**src/rtl/tff_count_sequencer_if.sv**
```systemverilog
// tff_count_sequencer_if: control and status bundle between a controller and the T-flop count sequencer
interface tff_count_sequencer_if #(
    parameter int WIDTH = 4
);
    logic             Start_In;
    logic             Stop_In;
    logic             Dir_In;
    logic             Reload_In;
    logic [WIDTH-1:0] Limit_In;
    logic [WIDTH-1:0] Count_Out;
    logic [WIDTH-1:0] T_Out;
    logic             Busy_Out;
    logic             Done_Out;
    logic             Wrap_Out;

    modport master (
        output Start_In, Stop_In, Dir_In, Reload_In, Limit_In,
        input  Count_Out, T_Out, Busy_Out, Done_Out, Wrap_Out
    );

    modport slave (
        input  Start_In, Stop_In, Dir_In, Reload_In, Limit_In,
        output Count_Out, T_Out, Busy_Out, Done_Out, Wrap_Out
    );
endinterface

```
**src/rtl/tff_count_sequencer.sv**
```systemverilog
// tff_count_sequencer: bounded up/down counter built from a T flip-flop bank with optional auto-reload
module tff_count_sequencer #(
    parameter int WIDTH = 4
) (
    input logic Clk_In,
    input logic Reset_In,
    tff_count_sequencer_if.slave bus
);
    typedef enum logic [1:0] {IDLE, RUN, DONE} state_t;

    state_t           state_q, state_d;
    logic [WIDTH-1:0] cnt_q, cnt_d;
    logic [WIDTH-1:0] lim_q, lim_d;
    logic             dir_q, dir_d;
    logic             rel_q, rel_d;
    logic             wrap_q, wrap_d;
    logic [WIDTH-1:0] tgl;
    logic [WIDTH-1:0] t_act;
    logic [WIDTH-1:0] s_val;
    logic [WIDTH-1:0] e_val;
    logic             at_end;

    assign s_val  = dir_q ? '0 : lim_q;
    assign e_val  = dir_q ? lim_q : '0;
    assign at_end = cnt_q == e_val;

    // Bit i toggles when all lower bits are 1 (up) or all 0 (down)
    assign tgl[0] = 1'b1;
    for (genvar g = 1; g < WIDTH; g++) begin : g_tgl
        assign tgl[g] = dir_q ? &cnt_q[g-1:0] : &(~cnt_q[g-1:0]);
    end

    assign t_act = (state_q == RUN && !at_end && !bus.Stop_In) ? tgl : '0;

    // Next-state, count and latch logic
    always_comb begin
        state_d = state_q;
        cnt_d   = cnt_q;
        lim_d   = lim_q;
        dir_d   = dir_q;
        rel_d   = rel_q;
        wrap_d  = 1'b0;
        case (state_q)
            RUN: begin
                if (bus.Stop_In) begin
                    state_d = IDLE;
                end else if (at_end && rel_q) begin
                    cnt_d  = s_val;
                    wrap_d = 1'b1;
                end else if (at_end) begin
                    state_d = DONE;
                end else begin
                    cnt_d = cnt_q ^ t_act;
                end
            end
            default: begin
                state_d = IDLE;
                if (!bus.Stop_In && bus.Start_In) begin
                    state_d = RUN;
                    dir_d   = bus.Dir_In;
                    lim_d   = bus.Limit_In;
                    rel_d   = bus.Reload_In;
                    cnt_d   = bus.Dir_In ? '0 : bus.Limit_In;
                end
            end
        endcase
    end

    // State and T-bank register with synchronous reset
    always_ff @(posedge Clk_In) begin
        if (Reset_In) begin
            state_q <= IDLE;
            cnt_q   <= '0;
            lim_q   <= '0;
            dir_q   <= 1'b0;
            rel_q   <= 1'b0;
            wrap_q  <= 1'b0;
        end else begin
            state_q <= state_d;
            cnt_q   <= cnt_d;
            lim_q   <= lim_d;
            dir_q   <= dir_d;
            rel_q   <= rel_d;
            wrap_q  <= wrap_d;
        end
    end

    assign bus.Count_Out = cnt_q;
    assign bus.T_Out     = t_act;
    assign bus.Busy_Out  = state_q == RUN;
    assign bus.Done_Out  = state_q == DONE;
    assign bus.Wrap_Out  = wrap_q;
endmodule

```
**src/flat_wrapper.sv**
```systemverilog
// flat-port wrapper written by rule: the top's interface ports become plain ports
module tff_count_sequencer_flat 
#(
    parameter int WIDTH = 4
)
  (Clk_In, Reset_In, bus_Start_In, bus_Stop_In, bus_Dir_In, bus_Reload_In, bus_Limit_In, bus_Count_Out, bus_T_Out, bus_Busy_Out, bus_Done_Out, bus_Wrap_Out);
  tff_count_sequencer_if #(.WIDTH(WIDTH)) bus_i ();
  input logic Clk_In;
  input logic Reset_In;
  input wire logic [$bits(bus_i.Start_In)-1:0] bus_Start_In;
  input wire logic [$bits(bus_i.Stop_In)-1:0] bus_Stop_In;
  input wire logic [$bits(bus_i.Dir_In)-1:0] bus_Dir_In;
  input wire logic [$bits(bus_i.Reload_In)-1:0] bus_Reload_In;
  input wire logic [$bits(bus_i.Limit_In)-1:0] bus_Limit_In;
  output wire logic [$bits(bus_i.Count_Out)-1:0] bus_Count_Out;
  output wire logic [$bits(bus_i.T_Out)-1:0] bus_T_Out;
  output wire logic [$bits(bus_i.Busy_Out)-1:0] bus_Busy_Out;
  output wire logic [$bits(bus_i.Done_Out)-1:0] bus_Done_Out;
  output wire logic [$bits(bus_i.Wrap_Out)-1:0] bus_Wrap_Out;
  assign bus_i.Start_In = bus_Start_In;
  assign bus_i.Stop_In = bus_Stop_In;
  assign bus_i.Dir_In = bus_Dir_In;
  assign bus_i.Reload_In = bus_Reload_In;
  assign bus_i.Limit_In = bus_Limit_In;
  assign bus_Count_Out = bus_i.Count_Out;
  assign bus_T_Out = bus_i.T_Out;
  assign bus_Busy_Out = bus_i.Busy_Out;
  assign bus_Done_Out = bus_i.Done_Out;
  assign bus_Wrap_Out = bus_i.Wrap_Out;
  tff_count_sequencer #(.WIDTH(WIDTH)) u_core (.Clk_In(Clk_In), .Reset_In(Reset_In), .bus(bus_i));
endmodule
```
**config.mk**
```make
export PLATFORM = asap7
export DESIGN_NAME = tff_count_sequencer_flat
export DESIGN_NICKNAME = d
export VERILOG_FILES = /design/src/rtl/tff_count_sequencer_if.sv /design/src/rtl/tff_count_sequencer.sv /design/src/flat_wrapper.sv
export SDC_FILE = /design/constraint.sdc
export NUM_CORES = 1
export LEC_CHECK = 0
export BUFFER_PORTS_ARGS = -buffer_cell BUFx2_ASAP7_75t_R
export CAP_MARGIN = 10
export CORE_AREA = 1 1 9.3 9.5
export CORNER = TC
export DETAILED_ROUTE_END_ITERATION = 7
export DIE_AREA = 0 0 10.3 10.5
export HOLD_SLACK_MARGIN = 6.0
export MAX_ROUTING_LAYER = M5
export PLACE_DENSITY = 0.45
export SLEW_MARGIN = 20
export SYNTH_ARGS = -nofsm -noshare
export SYNTH_HDL_FRONTEND = slang
export SYNTH_SLANG_ARGS = --single-unit
```
**constraint.sdc**
```tcl
# times in ps, capacitances in fF
create_clock -name Clk_In -period 560 [get_ports Clk_In]
set_input_delay 0 -clock Clk_In [delete_from_list [all_inputs] [get_ports Clk_In]]
set_output_delay 0 -clock Clk_In [all_outputs]
set_load 1 [all_outputs]
```
==> metrics.txt, run 1 <==
outcome=complete, no violations; GRT M4 Usage=0.00955; power density over the cells=3660 nW/um2; sequential element share of the synthesized area=0.241; synth unique cells=32; Clock transition at path regs=24 ps; Syn Inst Count=139; Data arrival, critical path=333 ps; drt pass-1 iters=3; Hold Crit Class=primary input to register; maximum capacitance violations=0; Hold Path Cell Cnt=4; final setup TNS=0 ps; global router's overall resource usage=0.0518; Worst path slowest cell=DFFHQNx1; Residual DRC=0; post-DP HPWL=282 um; Root Buffer=BUFx2; Max Fclk=3000 MHz; die footprint=108 um2; worst-skew pair later-pin latency=41 ps; M2 Use GR=0.0917; H-tree depth=1; Antenna Cells=0; CP Launch Type=register; Routability Congestion=0.533; ys flop type=DFFHQNx1; Avg WL per Cell=1.58 um; first-pass GRT wire length=568 um; CP max stage delay=95 ps; CTS tree=done; Crit path depth=6; GR Util M3=0.0788; gr ovfl total=0; count leader, synth=INVx1; GRT busiest layer=M2; largest net degree at the start of global routing=14; top area cells in the synthesized netlist=DFFHQNx1, OA211x2, INVx1; post-synthesis cell area=15.8 um2; crit path buf inv count=3; Die X=10.3 um; ANT nets after route=0; initial drt markers=68; multi-input logic area=9.89 um2; row cnt=31; RSZ-0062 raised after global routing=no; Post-CTS Resized=0; most instantiated cells after synthesis=INVx1, DFFHQNx1, AND3x1; Syn Nets=149; Synth top area share=0.241; CTS Buf Count=3; flops & latches, synth=13; # nets final=170; largest area contributor in the netlist=DFFHQNx1; crit-path cells=INVx2, OR5x1, AO33x2, NAND3x1, INVx1, BUFx2; min Tclk post-route=333 ps; Port Buf Inserts=20; final WL=349 um; Tcrit/Tclk final=0.595; Syn-to-layout area delta=19.1%; CTS Buffer Depth=2; CTS sink count=13; Max-slew headroom=0.688; vias per inst=5.76; WS Path Type=register to output pin; fillers=345; number of global-route vias before repair=1197; static leakage=16.5 nW; maximum vdd ir drop=705 uV; FF/Latch Area=3.79 um2; Yosys warnings=1; DRT M2 WL=150 um; Post-Syn Area per Cell=0.113 um2; final hold violation count=0; fraction of layout cells with a size suffix above 1=0.453; clk_skew=2.87 ps; worst path required time=560 ps; CP max FO=13; max-slew violations=0; WL M4=25 um; worst slew pin tran=99.8 ps; async set or reset register ratio after synthesis=0; CP delay by family, top=flip-flops; final setup fails=0; die height=10.5 um; vias=1274; CORE AREA=69.2 um2; crit end category=output pin; starting density of the core=0.228; r2r worst-path depth=6; I/O Pins=21; M3 WL=164 um; worst hold slack=6.51 ps
layout make-up:
class	count	area share
Tap cell	62	0.0963
Inverter	27	0.0660
Timing Repair Buffer	24	0.0932
Multi-Input combinational cell	91	0.527
Clock buffer	4	0.0155
Sequential cell	13	0.202
metrics by stage:
step                setup slack [ps]  instance area [um2]  total power (W)  utilization  instances
finish                           227                 18.8        0.0000686        0.271        221
global route                     212                 18.8        0.0000708        0.271        221
CTS                              226                 18.8        0.0000687        0.271        221
detailed placement               241                 18.2        0.0000533        0.263        213
global placement                 236                 18.2        0.0000537        0.263        213
floorplan                        278                 15.8        0.0000508            -        139
power by group:
group	total (W)	switching (W)	internal, W	leakage, nW
clock	0.0000161	0.00000881	0.00000725	0.273
combinational	0.0000205	0.0000103	0.0000102	13.4
sequential	0.0000320	0.00000280	0.0000292	2.89
total	0.0000686	0.0000219	0.0000466	16.5
worst min-delay path: cells and delay by family:
family | cells | cell delay, ps
and+or+nand+nor | 1 | 11
buffers and inverters | 3 | 53
routing by layer:
layer / vias up / part of all wire
M1: 531 / -
M2: 664 / 0.43
M3: 68 / 0.47
M4: 11 / 0.072
M5: 0 / 0.023
M6: 0 / 0
M7: - / 0
state kept, by name (all words and copies together) (netlist names):
signal and count:
u_core.bus.Count_Out 4, u_core.bus.Wrap_Out 1, u_core.dir_q 1, u_core.rel_q 1, u_core.lim_q 4, u_core.state_q 2
cell usage in the layout (no fill, tap or decap), drive strengths merged:
cell type,count
OA21,7
XNOR2,2
AND2,7
AO21,8
NAND2,3
INV,27
OA211,9
AOI211,1
OAI21,3
AO32,3
OR4,3
OA33,1
DFFHQN,13
AO33,2
OR5,2
NAND3,3
AND3,11
BUF,28
AND4,2
AOI21,1
AO221,3
OR2,7
XOR2,2
AO211,1
OR3,3
AND5,2
NOR2,5
cell families (layout without fill, tap and decap cells):
kind of cell	count (synthesis)	count (layout)	synth area share
AO/OA/AOI/OAI	39	39	0.290
flip-flops	13	13	0.241
AND/OR/NAND/NOR	48	48	0.296
buffers and inverters	35	55	0.132
XOR/XNOR	4	4	0.0407
what timing repair did:
action                    CTS  global route
setup buffers               0             0
hold endpoints to repair    5             0
hold buffers                4             0
final timing paths:
path | start | to | slack [ps]
max | u_core.bus.Count_Out[0] | bus_T_Out[3] | 227
min | Reset_In | u_core.state_q[0] | 7
max reg2reg | u_core.bus.Count_Out[0] | u_core.bus.Count_Out[1] | 240
min reg2reg | u_core.rel_q | u_core.bus.Wrap_Out | 82
(Power assumes the default switching activity.)
==> inputs of run 2 (changes only) <==
- PLACE_DENSITY: 0.45 -> 0.46
- clock period: 560 -> 275 ps (I/O delays scaled with it)
==> metrics.txt, run 2 (synthesis gave the netlist of run 1 again) <==
gr ovfl total=0; combinational fraction of design power=0.390; power density over the cells=7110 nW/um2; sequential power share=0.396; # nets final=205; number of global-route vias before repair=1348; CP Launch Type=register; ANT nets after route=0; Tcrit/Tclk final=1.09; max-slew violations=0; CTS Buf Count=3; worst-skew pair later-pin latency=42 ps; clock power share=0.214; Avg WL per Cell=1.57 um; final hold violation count=0; Root Buffer=BUFx2; worst path required time=314 ps; CP max stage delay=78 ps; Max Fclk=3330 MHz; Int Power=0.000108 W; CP max FO=8; clk_skew=2.55 ps; final setup fails=10; Data arrival, critical path=340 ps; drt pass-1 iters=4; Hold Path Cell Cnt=4; post-placement setup slack=-16.2 ps; commonest non-fill, non-tap cell in the layout=BUFx3; die footprint=108 um2; RSZ-0062 raised after global routing=yes; commonest cells after routing, fill and taps aside=BUFx3, BUFx2, INVx1; crit end category=register; failing checks=setup timing; initial drt markers=47; Net Switching=0.0000517 W; final setup TNS=-219 ps; min Tclk post-route=301 ps; CORE AREA=69.2 um2; WS Path Type=register to register; final WL=403 um; RR Endpoint=u_core.bus.Count_Out[3]; worst slew pin tran=65.9 ps; Worst Hold End=u_core.state_q[1]; crit-path cells=OR3x1, OR2x2, AO33x2, BUFx6f, OA21x2, AO21x1, OA211x2; vias per inst=5.67; starting density of the core=0.228; fillers=348; r2r worst-path depth=7; post-DP HPWL=315 um; hold_sp=bus_Stop_In; Port Buf Inserts=20; Worst path slowest cell=DFFHQNx2; worst setup margin=-25.5 ps; fraction of layout cells with a size suffix above 1=0.588; outcome=complete, but fails checks; crit path buf inv count=1; Hold Crit Class=primary input to register; largest net degree at the start of global routing=12; Antenna Cells=0; CP delay by family, top=compound AO/OA/AOI/OAI gates; row cnt=31; Die X=10.3 um; CTS tree=done; CTS Buffer Depth=2; maximum capacitance violations=0; I/O Pins=21; Routability Congestion=0.606; R2R Setup Slk=-26 ps; Residual DRC=0; vias=1452; Switching Share=0.323; Clock transition at path regs=26 ps; static leakage=24.0 nW; Max-slew headroom=0.794; reg2reg start=u_core.dir_q; global router's overall resource usage=0.0611; H-tree depth=1; Syn-to-layout area delta=43.0%; CTS sink count=13; die height=10.5 um; first-pass GRT wire length=658 um; maximum vdd ir drop=1490 uV
-- run 2: changes by cell type in the layout (fill, tap and decap cells not counted), moves of 2 or more --
cell,change
INVx1,-3
BUFx2,-3
BUFx6f,+4
INVx2,+2
AND2x4,+2
AND2x2,-2
BUFx3,+34
-- run 2: area by class of cell --
type,instances,area [um2],area share
inverter,27,1.30,0.0576
tap,62,1.81,0.0802
multi-input combinational,91,10.2,0.455
clock buffer,4,0.292,0.0129
sequential,13,3.81,0.169
timing repair buffer,59,5.09,0.226
-- run 2: layer usage --
| layer | routed length (um) | global-route usage |
|---|---|---|
| M7 | 0 | - |
| M6 | 0 | - |
| M5 | 9 | 0.0144 |
| M4 | 25 | 0.00771 |
| M3 | 188 | 0.0926 |
| M2 | 179 | 0.112 |
-- run 2: power groups by stage --
stage | logic, W | registers, W | clock network, W
finish | 0.0000625 | 0.0000635 | 0.0000343
detailed placement | 0.0000534 | 0.0000657 | 0
CTS | 0.0000603 | 0.0000634 | 0.0000344
global route | 0.0000653 | 0.0000637 | 0.0000356
global placement | 0.0000540 | 0.0000658 | 0
floorplan | 0.0000404 | 0.0000643 | 0
-- run 2: what timing repair did --
item,in CTS,in global routing
resized for setup,14,2
pin swaps,11,5
setup endpoints to repair,9,11
hold endpoints to repair,5,0
setup buffers,5,1
hold buffers,5,0
-- run 2: worst max-delay path by stage --
stage	from	to	slack [ps]	cells past startpoint
floorplan	u_core.bus.Count_Out[1]	u_core.bus.Count_Out[0]	-5	7
global placement	u_core.dir_q	u_core.bus.Count_Out[0]	-16	7
detailed placement	u_core.dir_q	u_core.bus.Count_Out[1]	-16	7
CTS	u_core.dir_q	bus_T_Out[1]	-24	7
global route	u_core.dir_q	bus_T_Out[1]	-34	7
finish	u_core.dir_q	u_core.bus.Count_Out[3]	-26	7
-- run 2: through the flow --
| step | cell area (um2) | power, W | utilization | cells | hold WS (ps) |
|---|---|---|---|---|---|
| floorplan | 16.0 | 0.000105 | - | 139 | -2.75 |
| global placement | 20.8 | 0.000120 | 0.301 | 241 | 22.7 |
| detailed placement | 20.8 | 0.000119 | 0.301 | 241 | 22.4 |
| CTS | 22.4 | 0.000158 | 0.324 | 255 | 7.61 |
| global route | 22.5 | 0.000165 | 0.326 | 256 | 9.78 |
| finish | 22.5 | 0.000160 | 0.326 | 256 | 7.17 |
-- run 2: worst min-delay path, stage by stage --
cell   delay [ps]
BUFx2          18
OR3x1          22
OR4x1          18
INVx1           7
